===== src/rtl/serial_add_ctrl.sv =====
// -----------------------------------------------------------------------------
// serial_add_ctrl
//
// Bit-serial adder controller. Adds two WIDTH-bit operands plus a carry-in
// over WIDTH clock cycles, using one 1-bit adder slice. The slice is built from
// two half_adder cells and an OR gate. Operands are latched on the accepting
// edge and processed LSB-first. The result is presented as a registered
// sum/c_out pair.
//
// Handshake (valid/ready semantics):
//   - A request is "valid" when start=1.
//   - The block is "ready" only in IDLE.
//   - A transfer happens on a rising edge where start=1 and the block is IDLE.
//     a, b and c_in are captured on that edge only, and start is not queued.
//   - busy is high for the WIDTH cycles of RUN.
//   - done pulses for exactly one cycle when sum/c_out have just been loaded.
//   - busy and done are never high together.
//
// Ports:
//   clk    in   rising-edge clock
//   rst_n  in   asynchronous active-low reset (clears the result too)
//   start  in   request, sampled only in IDLE
//   a, b   in   WIDTH-bit operands, sampled on the accepting edge
//   c_in   in   carry-in, sampled on the accepting edge
//   busy   out  high while the slice is being sequenced
//   done   out  one-cycle pulse, result just loaded
//   sum    out  WIDTH-bit registered result, held between operations
//   c_out  out  registered carry-out, held between operations
// -----------------------------------------------------------------------------

module half_adder (
  input  logic x,
  input  logic y,
  output logic s,
  output logic c
);
  assign s = x ^ y;
  assign c = x & y;
endmodule

module serial_add_ctrl #(
  parameter int WIDTH = 8
) (
  input  logic             clk,
  input  logic             rst_n,
  input  logic             start,
  input  logic [WIDTH-1:0] a,
  input  logic [WIDTH-1:0] b,
  input  logic             c_in,
  output logic             busy,
  output logic             done,
  output logic [WIDTH-1:0] sum,
  output logic             c_out
);

  // The bit counter needs clog2(WIDTH) bits, with a minimum of one bit so
  // that WIDTH=1 still has a legal vector.
  localparam int CW = (WIDTH > 1) ? $clog2(WIDTH) : 1;
  localparam logic [CW-1:0] LAST_BIT = CW'(WIDTH - 1);

  typedef enum logic [1:0] {
    IDLE = 2'd0,
    RUN  = 2'd1,
    DONE = 2'd2
  } state_t;

  // Controller state. It is kept as a named enum so that it can be observed
  // hierarchically.
  state_t           state;

  logic [WIDTH-1:0] a_sh;
  logic [WIDTH-1:0] b_sh;
  logic [WIDTH-1:0] p;
  logic             cy;
  logic [CW-1:0]    cnt;

  // Adder slice: two half adders plus an OR gate.
  logic             s0;
  logic             c0;
  logic             s1;
  logic             c1;
  logic             carry_next;
  logic [WIDTH-1:0] p_next;

  half_adder u_ha0 (
    .x (a_sh[0]),
    .y (b_sh[0]),
    .s (s0),
    .c (c0)
  );

  half_adder u_ha1 (
    .x (s0),
    .y (cy),
    .s (s1),
    .c (c1)
  );

  assign carry_next = c0 | c1;

  // The new sum bit enters at the MSB while P shifts right. Building the
  // shift this way avoids a P[WIDTH-1:1] slice, which does not exist when
  // WIDTH=1.
  assign p_next = WIDTH'({s1, p} >> 1);

  always_ff @(posedge clk or negedge rst_n) begin
    if (!rst_n) begin
      state <= IDLE;
      a_sh  <= '0;
      b_sh  <= '0;
      p     <= '0;
      cy    <= 1'b0;
      cnt   <= '0;
      busy  <= 1'b0;
      done  <= 1'b0;
      sum   <= '0;
      c_out <= 1'b0;
    end else begin
      case (state)
        IDLE: begin
          if (start) begin
            a_sh  <= a;
            b_sh  <= b;
            cy    <= c_in;
            cnt   <= '0;
            p     <= '0;
            busy  <= 1'b1;
            state <= RUN;
          end
        end

        RUN: begin
          p    <= p_next;
          a_sh <= a_sh >> 1;
          b_sh <= b_sh >> 1;
          cy   <= carry_next;
          cnt  <= cnt + CW'(1);
          // The final bit is processed on this edge. The result is taken
          // straight from the slice so that it is ready in the same cycle.
          if (cnt == LAST_BIT) begin
            sum   <= p_next;
            c_out <= carry_next;
            busy  <= 1'b0;
            done  <= 1'b1;
            state <= DONE;
          end
        end

        DONE: begin
          done  <= 1'b0;
          state <= IDLE;
        end

        default: begin
          busy  <= 1'b0;
          done  <= 1'b0;
          state <= IDLE;
        end
      endcase
    end
  end

endmodule


===== config.mk =====
export PLATFORM = ihp-sg13g2
export DESIGN_NAME = serial_add_ctrl
export DESIGN_NICKNAME = d
export VERILOG_FILES = /design/src/rtl/serial_add_ctrl.sv
export SDC_FILE = /design/constraint.sdc
export NUM_CORES = 1
export LEC_CHECK = 0
export BUFFER_PORTS_ARGS = -buffer_cell sg13g2_buf_2
export CAP_MARGIN = 20
export CORE_MARGIN = 17
export CORE_UTILIZATION = 55
export CTS_CLUSTER_DIAMETER = 40
export DETAILED_ROUTE_END_ITERATION = 6
export GPL_ROUTABILITY_DRIVEN = 0
export PLACE_DENSITY_LB_ADDON = 0.2
export SYNTH_ARGS = -nofsm -noshare
export SYNTH_HDL_FRONTEND = slang
export SYNTH_SLANG_ARGS = --single-unit

===== constraint.sdc =====
create_clock -name clk -period 1.4 [get_ports clk]
set_input_delay 0.42 -clock clk [delete_from_list [all_inputs] [get_ports clk]]
set_output_delay 0.42 -clock clk [all_outputs]
set_load 0.1 [all_outputs]

# Yosys cells after proc, flatten, opt, wreduce, memory -nomap -nowiden
# Cells that the tools add are included.
# word_totals
output_inout_bits	11
reg_bits	41
# classes
n_reduce_logical	7
n_mux	18
bitwise	7
n_eq_ne	5
n_addsub	1
# ops
operator	count
8-bit case mux with 2 select lines	3
8-bit two-way mux	3
2-bit AND reduction	4
3-bit case mux with 2 select lines	1
1-bit two-way mux	4
2-bit two-way mux	2
2-bit inequality test (second input constant)	2
1-bit case mux with 2 select lines	2
2-bit case mux with 2 select lines	1
3-bit by 1-bit adder with 3-bit output (second input constant)	1
3-bit == test (second input constant)	1
3-bit two-way mux	1
1-bit case mux with 3 select lines	1
3-bit AND reduction	1
1-bit bitwise AND	2
2-bit by 1-bit == test with 1-bit output (second input constant)	1
2-bit == test (second input constant)	1
2-bit logical NOT	1
1-bit inverter	2
2-bit nonzero test	1
1-bit bitwise XOR	2
1-bit bitwise OR	1

# Depth between registers and ports, before layout
# Gate-level depths: netlist of the first run.
# depth
word_depth	4
ltp_mapped	5

# By module
# A second synthesis of the first run with hierarchy kept.
# unflattened
hier_cells	136
hier_area_um2	3369.3
# modules_own_cells
module	seq_area_each_um2	cells_per_inst	area_each_um2	n_inst
serial_add_ctrl	1959.6	132	3322.1	1
half_adder	0.0	2	23.6	2

# Worst setup path after synthesis of the first run
# No wires, ideal clock.
# synth_path
path_kind	input to register
startpoint	input start
endpoint	register cy
stages	3
arrival_ns	0.856
setup_time_ns	0.122
slack_ns	0.422
path_buffers	0
path_cell_list	nor2b_2 mux2_1 mux2_1
# synth_via
elab_chain_cells	2
# synth_rtl
item	line_no	source
start: declaration	46	input logic start,
2-bit inequality test (no line)	-	
2-bit AND reduction (no line)	-	
end signal: assignment	124	cy <= c_in;
end signal: assignment	136	cy <= carry_next;
end: declaration	74	logic cy;
# Every way passes these cells.
# A chain may end at the register's enable or synchronous reset.

# Worst setup path in the final report of the first run
# layout_path
startpoint	register cnt[0]
endpoint	register c_out
# layout_via
elab_chain_cells	2
# layout_rtl
item	line_no	source
start: declaration	75	logic [CW-1:0] cnt;
start signal: assignment	137	cnt <= cnt + CW'(1);
3-bit == test	140	if (cnt == LAST_BIT) begin
2-bit AND reduction (no line)	-	
end signal: assignment	142	c_out <= carry_next;
end: declaration	53	output logic c_out
# Every way passes these cells.

==> flow_metrics.py, run 1 <==
metrics = {
    "hold_path": {
        "hp-class": "reg -> reg",
        "holdPathStages": 2,
        "min_from": "p[1]",
    },
    "job": {
        "drv_cap": 0,
    },
    "logic_synthesis": {
        "synth_warnings": 1,
        "synth_xor_area_share_pct": 0.882,
        "syn_area_sq_um": 3290,
        "avgSynthCellArea_sq_um": 23.2,
        "syn_nets": 162,
        "synth_comb_area_leader": "multiplexers",
        "ys_ff_latch": 40,
        "synth_cell_type_count": 21,
        "synth_cells": 142,
        "synth.area.mux_share_pct": 22.6,
        "ys_seq_area_share_pct": 59.5,
        "synth_compound_area_share_pct": 5.23,
        "yosys.area_share.simple_pct": 7.44,
    },
    "timing": {
        "hold_viol_final": 0,
        "relSlewSlack_pct": 89.5,
        "slew_viol_final": 0,
        "tns_ns": 0,
        "maxClockFrequency_mhz": 868,
        "period_share_pct": 82.2,
        "post-route-min-period_ns": 1.15,
        "fanout_violations": 0,
        "skew_ns": 0.00509,
        "setup_viol": 0,
        "rsz0062_at_grt": "false",
        "tightest_slew_ns": 0.264,
    },
    "layout": {
        "layout.nets": 210,
        "area_delta_synth_final_pct": 12.2,
        "finalNonFillerCells": 188,
        "stdcell_area_sq_um": 3690,
        "diodes": 0,
        "layout-drive-gt1-share_pct": 22.3,
    },
    "worst_setup_path": {
        "slowest_stage": "dfrbpq_1",
        "worstPathRequired_ns": 1.50,
        "cp_num_cells": 4,
        "crit_family": "simple AND/OR/NAND/NOR gates",
        "crit_path_cell_trace": "nand3_1 -> nor2_1 -> buf_1 -> mux2_1",
        "endpoint_kind": "flip-flop",
        "cp_max_fo": 8,
        "reg2reg_depth": 4,
        "critPathLaunchType": "flip-flop",
        "rr_startpoint": "cnt[0]",
        "critPathKind": "reg -> reg",
        "cp-startpoint": "cnt[0]",
        "cp.buffers_inverters": 1,
        "crit_arrival_ns": 1.25,
        "cpPeakStageDelay_ns": 0.24,
    },
    "cts": {
        "h-tree-depth": 3,
        "ctsResizeCount": 0,
        "cts_made_buffers": 9,
        "clk_latency_ns": 0.22,
        "cts_setup_buffers": 0,
        "clkSinkCount": 40,
        "root_buffer": "buf_4",
        "clk_pin_slew_ns": 0.04,
        "postCtsHoldBufs": 0,
        "cts_tree": "done",
        "cts.path.max_buffers": 2,
    },
    "floorplanning": {
        "die_area_sq_um": 12400,
        "start_util_pct": 59.7,
        "rows": 19,
        "die_x_um": 111,
        "dieHeight_um": 111,
        "ioPinCount": 31,
        "core_area_sq_um": 5520,
        "num_tap_cells": 0,
    },
    "status": {
        "status": "complete, no violations",
    },
    "global_routing": {
        "grt_max_degree": 9,
        "gr-usage-metal2_pct": 16.9,
        "grt_antenna_before_repair": 0,
        "use_metal4_pct": 0,
        "grt_pass1_vias": 1213,
        "grt_pass1_wl_um": 8130,
        "busiest_layer": "Metal2",
        "grtUsagemetal3_pct": 8.62,
        "globalRouteOverflowTotal": 0,
        "grt_use_total_pct": 6.12,
    },
    "detailed_routing": {
        "avgViaCountPerCell": 6.18,
        "routed-wl-metal4_um": 153,
        "vias": 1162,
        "route.detailed.drc": 0,
        "antenna_left": 0,
        "drt_iter0_drc": 58,
        "dr_wl_metal3_um": 2070,
        "wl_um": 4980,
        "wl_metal2_um": 2750,
        "wire_per_inst_um": 26.5,
        "drt_first_pass_iters": 4,
    },
    "placement": {
        "portBuffers": 30,
        "placed_area_sq_um": 3560,
        "dp_cells": 179,
        "dp_hpwl_um": 3810,
    },
    "power": {
        "finalPower_w": 0.00443,
        "ir_worst_vdd_mv": 6.52,
        "powerDensity_nw_per_um2": 1200,
        "p_leak_nw": 138,
    },
}
## state kept, by name, indices dropped and copies added, names as in the netlist
signal,cells
cy,1
done,1
b_sh,8
c_out,1
state,2
busy,1
a_sh,8
p,7
cnt,3
sum,8
## metal layers
metal	up-vias	share of wire (%)
Metal1	622	-
Metal2	514	55
Metal3	26	42
Metal4	0	3.1
Metal5	-	0
## stage by stage
| stage | setup WS (ns) | hold WS, ns | utilization [%] |
|---|---|---|---|
| after global placement | 0.265 | 0.277 | 64.6 |
| after detailed placement | 0.229 | 0.288 | 64.6 |
| after CTS | 0.241 | 0.299 | 67.0 |
| after floorplan | 0.422 | 0.267 | - |
| after global routing | 0.161 | 0.322 | 67.0 |
| final | 0.249 | 0.293 | 67.0 |
## final cells by class
| cell class | count | area [sq um] |
|---|---|---|
| sequential | 40 | 1960 |
| clock buffer | 9 | 131 |
| timing repair buffer | 44 | 376 |
| fill | 246 | 1820 |
| inverter | 7 | 38.1 |
| multi-input combinational | 88 | 1190 |
## cell families (layout without fill, tap and decap cells)
family | Yosys count | after routing
and+or+nand+nor | 27 | 27
xor gates and xnor gates | 2 | 2
buffers and inverters | 14 | 60
AOI/OAI and AO/OA | 18 | 18
muxes | 41 | 41
DFF | 40 | 40
## power by group
group,internal (W),switching [W]
Clock,0.000235,0.000233
Combinational,0.000604,0.000898
Sequential,0.00226,0.000208
Total,0.00310,0.00134
## worst register-to-register path: cells and delay by family (launching register included)
| kind | cells | stage delay, ns |
|---|---|---|
| muxes | 1 | 0.21 |
| buffers and inverters | 1 | 0.24 |
| DFF | 1 | 0.24 |
| and+or+nand+nor | 2 | 0.34 |
## placed cells by master, fill, tap and decap left out, drive strengths merged, types with 3 or more instances in the layout
cell type and count:
buf 53, mux2 41, dfrbpq 40, o21ai 12
inv 7, nand2 7, nand3 6, nor2 4
nand2b 4, a22oi 3
## worst paths after layout
check                           to  slack, ns
max                          c_out       0.25
min                           p[1]       0.29
max reg2reg                  c_out       0.25
min reg2reg                   p[1]       0.29
max in group asynchronous  b_sh[0]       0.67
min in group asynchronous     done       0.43
## synth_stat cells
cell type	count	area, sq um
o21ai_1	12	109
and3_1	1	12.7
a21o_1	1	12.7
nand2_1	7	50.8
nand2b_2	1	14.5
nor2b_1	1	9.07
buf_2	3	27.2
nand3b_1	2	25.4
nor2_1	4	29.0
nand3_1	6	54.4
buf_8	2	47.2
mux2_1	41	744
dfrbpq_1	40	1960
or2_1	1	9.07
xnor2_1	2	29.0
a22oi_1	3	32.5
nor2b_2	1	12.7
a21oi_1	2	18.1
nand2b_1	3	27.2
inv_1	7	38.1
buf_4	2	29.0
No activity file was read; power rests on OpenSTA's default activity.
==> inputs of run 2 (changes only) <==
- ABC_AREA: not set -> 1
- clock period: 1.4 -> 1.2 ns (I/O delays scaled with it)
==> run 2 against run 1 <==
Net effect:
- sequential power rose by 17%
- final cell count rose by 29%
- worst hold slack got worse by 0.0049 ns
- routed wire length rose by 7.2%
- sequential share of layout area rose by 0.24 points
- area after synthesis fell by 3.6%
- register-to-register slack got worse by 0.04 ns
- combinational power rose by 15%
- first-iteration DRC count rose by 84%
- via count rose by 22%
- setup slack got worse by 0.053 ns
- global-route usage rose by 0.52 points
==> flow_metrics.py, run 2 <==
metrics = {
    "status": {
        "status": "complete, no violations",
    },
    "cts": {
        "ctsResizeCount": 0,
        "root_buffer": "buf_4",
        "clkSinkCount": 40,
        "postCtsHoldBufs": 0,
        "clk_latency_ns": 0.22,
        "cts.path.max_buffers": 2,
        "cts_made_buffers": 9,
        "cts_setup_buffers": 0,
        "h-tree-depth": 3,
        "cts_tree": "done",
        "clk_pin_slew_ns": 0.04,
    },
    "worst_setup_path": {
        "worstPathRequired_ns": 0.84,
        "crit_arrival_ns": 0.64,
        "slowest_stage": "buf_2",
        "cp_num_cells": 1,
        "cpPeakStageDelay_ns": 0.22,
        "rr_startpoint": "state[1]",
        "rr_endpoint": "a_sh[5]",
        "cp.buffers_inverters": 1,
        "crit_end": "busy",
        "critPathLaunchType": "flip-flop",
        "reg2reg_slack_ns": 0.21,
        "reg2reg_depth": 7,
        "crit_family": "buffers and inverters",
        "cp_max_fo": 2,
        "cp-startpoint": "busy",
        "crit_path_cell_trace": "buf_2",
        "endpoint_kind": "output pin",
        "critPathKind": "reg -> out",
    },
    "timing": {
        "skew_ns": 0.00503,
        "hold_viol_final": 0,
        "setup_viol": 0,
        "post-route-min-period_ns": 1.00,
        "tns_ns": 0,
        "maxClockFrequency_mhz": 996,
        "fanout_violations": 0,
        "slew_viol_final": 0,
        "fin_ws_ns": 0.196,
        "tightest_slew_ns": 0.237,
        "period_share_pct": 83.7,
        "relSlewSlack_pct": 90.6,
        "rsz0062_at_grt": "false",
    },
    "layout": {
        "layout_commonest_cell": "nand2_1",
        "diodes": 0,
        "stdcell_area_sq_um": 3680,
        "layout.nets": 264,
        "area_delta_synth_final_pct": 16.0,
        "finalNonFillerCells": 242,
        "layout-drive-gt1-share_pct": 21.1,
        "final_cell_mix": "45 x nand2_1, 40 x dfrbpq_1, 32 x buf_2",
        "largest_registers": "a_sh: 8 flops, b_sh: 8 flops, sum: 8 flops",
    },
    "detailed_routing": {
        "wl_metal2_um": 2940,
        "route.detailed.drc": 0,
        "drt_first_pass_iters": 4,
        "avgViaCountPerCell": 5.87,
        "antenna_left": 0,
        "wire_per_inst_um": 22.0,
        "wl_um": 5330,
        "dr_wl_metal3_um": 2300,
        "vias": 1420,
        "drt_iter0_drc": 107,
        "routed-wl-metal4_um": 85,
    },
    "power": {
        "finalPower_w": 0.00518,
        "p_leak_nw": 128,
        "ir_worst_vdd_mv": 14.2,
        "powerDensity_nw_per_um2": 1410,
    },
    "logic_synthesis": {
        "ys_ff_latch": 40,
        "yosys-top-cells-count": "45 x nand2_1, 40 x dfrbpq_1, 31 x o21ai_1",
        "avgSynthCellArea_sq_um": 16.5,
        "ys_seq_area_share_pct": 61.8,
        "yosysMostFrequentCell": "nand2_1",
        "syn_nets": 212,
        "synth_ff_type": "dfrbpq_1",
        "synth_cell_type_count": 16,
        "synth_top_area_cell": "dfrbpq_1",
        "synth_cells": 192,
        "yosysTopAreaCellShare_pct": 61.8,
        "synthTopCellsByArea": "dfrbpq_1 62%, nand2_1 10%, o21ai_1 8.9%",
        "synth_warnings": 1,
        "syn_area_sq_um": 3170,
    },
    "global_routing": {
        "grtUsagemetal3_pct": 10.0,
        "use_metal4_pct": 0,
        "grt_pass1_vias": 1523,
        "globalRouteOverflowTotal": 0,
        "grt_use_total_pct": 6.63,
        "gr-usage-metal2_pct": 17.5,
        "busiest_layer": "Metal2",
        "grt_pass1_wl_um": 8820,
        "grt_antenna_before_repair": 0,
        "grt_max_degree": 9,
    },
    "floorplanning": {
        "rows": 19,
        "num_tap_cells": 0,
        "start_util_pct": 58.6,
        "ioPinCount": 31,
        "die_x_um": 110,
        "die_area_sq_um": 12100,
        "dieHeight_um": 110,
        "core_area_sq_um": 5410,
    },
    "placement": {
        "dp_cells": 233,
        "placed_area_sq_um": 3550,
        "dp_hpwl_um": 4070,
        "dp_slack_ns": 0.0759,
        "portBuffers": 30,
    },
    "hold_path": {
        "holdPathStages": 2,
        "hp-class": "reg -> reg",
    },
    "job": {
        "drv_cap": 0,
    },
}
run 2: cell types whose count changed after synthesis, moves of 3 or more:
cell | previous run | this run
nor2_1 | 4 | 19
inv_1 | 7 | 16
nand2_1 | 7 | 45
nand2b_1 | 3 | 0
a21oi_1 | 2 | 21
buf_1 | 0 | 4
mux2_1 | 41 | 0
o21ai_1 | 12 | 31
a22oi_1 | 3 | 0
run 2: cells by family (layout without fill, tap and decap cells):
logic type	after synthesis	count (layout)	synth area share, %
and+or+nand+nor	73	73	17.4
AOI/OAI and AO/OA	53	53	15.3
DFF	40	40	61.8
buffers and inverters	26	76	5.49
run 2: through the flow:
step | hold slack (ns) | util [%]
final | 0.288 | 68.0
after global routing | 0.305 | 68.0
after CTS | 0.292 | 68.0
after detailed placement | 0.282 | 65.5
after global placement | 0.275 | 65.5
after floorplan | 0.268 | -
run 2: layer usage:
layer   part of all wire, %  vias to the layer above
Metal1                    -                      756
Metal2                   55                      646
Metal3                   43                       18
Metal4                  1.6                        0
Metal5                    0                        -
run 2: worst min path at each step:
stage	slack (ns)	endpoint	from
2_1_floorplan	0.27	p[1]	p[2]
3_3_place_gp	0.28	p[3]	p[4]
3_5_place_dp	0.28	sum[3]	sum[3]
4_1_cts	0.29	p[2]	p[3]
5_1_grt	0.31	p[3]	p[4]
6_report	0.29	p[2]	p[3]
run 2: layout make-up:
type                       instances  area, sq um
multi-input combinational        126         1040
sequential                        40         1960
clock buffer                       9          131
timing repair buffer              48          437
inverter                          19          112
fill                             272         1730
run 2: worst min-delay path: cells and delay by family (launching register included):
kind,cells,cell delay (ns)
AOI/OAI and AO/OA,1,0.04
and+or+nand+nor,1,0.04
DFF,1,0.18
run 2: power by group:
part	switching, W	total (W)	internal [W]
Clock	0.000278	0.000553	0.000274
Sequential	0.000218	0.00289	0.00267
Combinational	0.00125	0.00173	0.000479
Total	0.00175	0.00518	0.00343
==> inputs of run 3 (changes only) <==
- ABC_AREA: 1 -> 0
- CORE_UTILIZATION: 55 -> 50
- clock period: 1.2 -> 0.9 ns (I/O delays scaled with it)
==> run 3 against run 2 <==
Net effect:
- total power up 40%
- clock-buffer cell count unchanged
- final area is 9.9% higher
- first-iteration DRC count shrank 49%
- final cell count down 14%
- combinational power up 55%
- die area rose by 9.7%
- sequential cell count is the same
- largest cell class unchanged
==> flow_metrics.py, run 3 (synthesis gave the netlist of run 1 again) <==
metrics = {
    "worst_setup_path": {
        "critPathLaunchType": "flip-flop",
        "reg2reg_depth": 5,
        "cp-startpoint": "sum[0]",
        "endpoint_kind": "output pin",
        "crit_path_cell_trace": "buf_4",
        "critPathKind": "reg -> out",
        "rr_endpoint": "b_sh[1]",
        "cp_max_fo": 2,
        "cpPeakStageDelay_ns": 0.20,
        "rr_startpoint": "state[1]",
        "cp.buffers_inverters": 1,
        "crit_end": "sum[0]",
        "worstPathRequired_ns": 0.63,
        "crit_family": "flip-flops",
        "crit_arrival_ns": 0.59,
        "slowest_stage": "dfrbpq_1",
        "reg2reg_slack_ns": 0.05,
        "cp_num_cells": 1,
    },
    "cts": {
        "h-tree-depth": 3,
        "clk_pin_slew_ns": 0.04,
        "postCtsHoldBufs": 0,
        "clk_latency_ns": 0.21,
        "clkSinkCount": 40,
        "cts.path.max_buffers": 2,
        "root_buffer": "buf_4",
        "cts_made_buffers": 9,
        "cts_tree": "done",
    },
    "floorplanning": {
        "num_tap_cells": 0,
        "dieHeight_um": 115,
        "start_util_pct": 54.0,
        "die_area_sq_um": 13300,
        "die_x_um": 115,
        "ioPinCount": 31,
        "rows": 20,
        "core_area_sq_um": 6100,
    },
    "global_routing": {
        "grt_max_degree": 9,
        "grt_use_total_pct": 5.72,
        "grt_pass1_wl_um": 8260,
        "grt_pass1_vias": 1312,
        "grt_antenna_before_repair": 0,
        "globalRouteOverflowTotal": 0,
    },
    "detailed_routing": {
        "drt_iter0_drc": 55,
        "wl_um": 5130,
        "vias": 1234,
        "avgViaCountPerCell": 5.93,
        "antenna_left": 0,
        "drt_first_pass_iters": 4,
        "wire_per_inst_um": 24.7,
        "route.detailed.drc": 0,
    },
    "timing": {
        "period_share_pct": 95.7,
        "skew_ns": 0.00381,
        "fin_ws_ns": 0.0383,
        "hold_viol_final": 0,
        "maxClockFrequency_mhz": 1160,
        "post-route-min-period_ns": 0.862,
        "relSlewSlack_pct": 94.3,
        "fanout_violations": 0,
        "tns_ns": 0,
        "setup_viol": 0,
        "slew_viol_final": 0,
        "tightest_slew_ns": 0.144,
        "whs_ns": 0.280,
    },
    "power": {
        "finalPower_w": 0.00724,
        "powerDensity_nw_per_um2": 1790,
        "ir_worst_vdd_mv": 9.02,
        "switching_share_pct": 29.5,
        "sequentialPowerShare_pct": 52.6,
        "power_switching_w": 0.00214,
        "power.share.clock_pct": 10.3,
        "p_leak_nw": 161,
        "comb_power_share_pct": 37.1,
        "internal_power_w": 0.00511,
    },
    "layout": {
        "final_cell_mix": "41 x mux2_1, 39 x dfrbpq_1, 23 x buf_2",
        "finalNonFillerCells": 208,
        "layout.nets": 230,
        "diodes": 0,
        "area_delta_synth_final_pct": 22.8,
        "largest_registers": "a_sh: 8 flops, b_sh: 8 flops, sum: 8 flops",
        "layout-drive-gt1-share_pct": 27.4,
        "layout_commonest_cell": "mux2_1",
    },
    "hold_path": {
        "hp-class": "in -> reg",
    },
    "placement": {
        "dp_cells": 195,
        "dp_hpwl_um": 3930,
        "portBuffers": 30,
        "dp_slack_ns": -0.0742,
    },
    "job": {
        "drv_cap": 0,
    },
    "status": {
        "status": "complete, no violations",
    },
}
-- run 3: metrics by stage --
stage / utilization (%) / area (sq um)
final: 66.3 / 4040
after global routing: 66.3 / 4040
after CTS: 64.6 / 3940
after detailed placement: 61.7 / 3760
after global placement: 61.7 / 3760
after floorplan: - / 3290
-- run 3: cell type report --
| cell class | count | area, sq um |
|---|---|---|
| Inverter | 7 | 38.1 |
| Timing Repair Buffer | 64 | 708 |
| Multi-Input combinational cell | 88 | 1200 |
| Clock buffer | 9 | 131 |
| Sequential cell | 40 | 1960 |
| Fill cell | 273 | 2060 |
-- run 3: how the worst min path moves through the flow --
stage          startpoint       to  cells past startpoint
2_1_floorplan        p[1]     p[1]                      2
3_3_place_gp         p[1]     p[1]                      2
3_5_place_dp         p[1]     p[1]                      2
4_1_cts              a[7]  a_sh[7]                      3
5_1_grt              a[7]  a_sh[7]                      3
6_report             a[7]  a_sh[7]                      3
-- run 3: worst min-delay path: cells and delay by family --
family / cells / cell delay [ns]
buffers and inverters: 1 / 0.06
AO/OA/AOI/OAI: 2 / 0.13
-- run 3: layer usage --
metal	vias to the layer above	global-route usage [%]	wire length, um
Metal5	-	0	0
Metal4	0	0	34
Metal1	659	-	-
Metal3	11	8.97	2240
Metal2	564	14.5	2850
-- run 3: repair_timing --
action                                  CTS  global route
pin swaps                                 0             2
endpoints found under the setup margin   28            30
resized for setup                         9            10
setup buffers                             0             4
gates cloned                              0             0
hold endpoints to repair                  0             0
-- run 3: power groups by stage --
stage | registers (W) | clock network [W] | logic, W
floorplan | 0.00454 | 0 | 0.00118
global placement | 0.00380 | 0 | 0.00244
detailed placement | 0.00383 | 0 | 0.00249
CTS | 0.00381 | 0.000758 | 0.00257
global route | 0.00388 | 0.000821 | 0.00286
finish | 0.00381 | 0.000745 | 0.00269
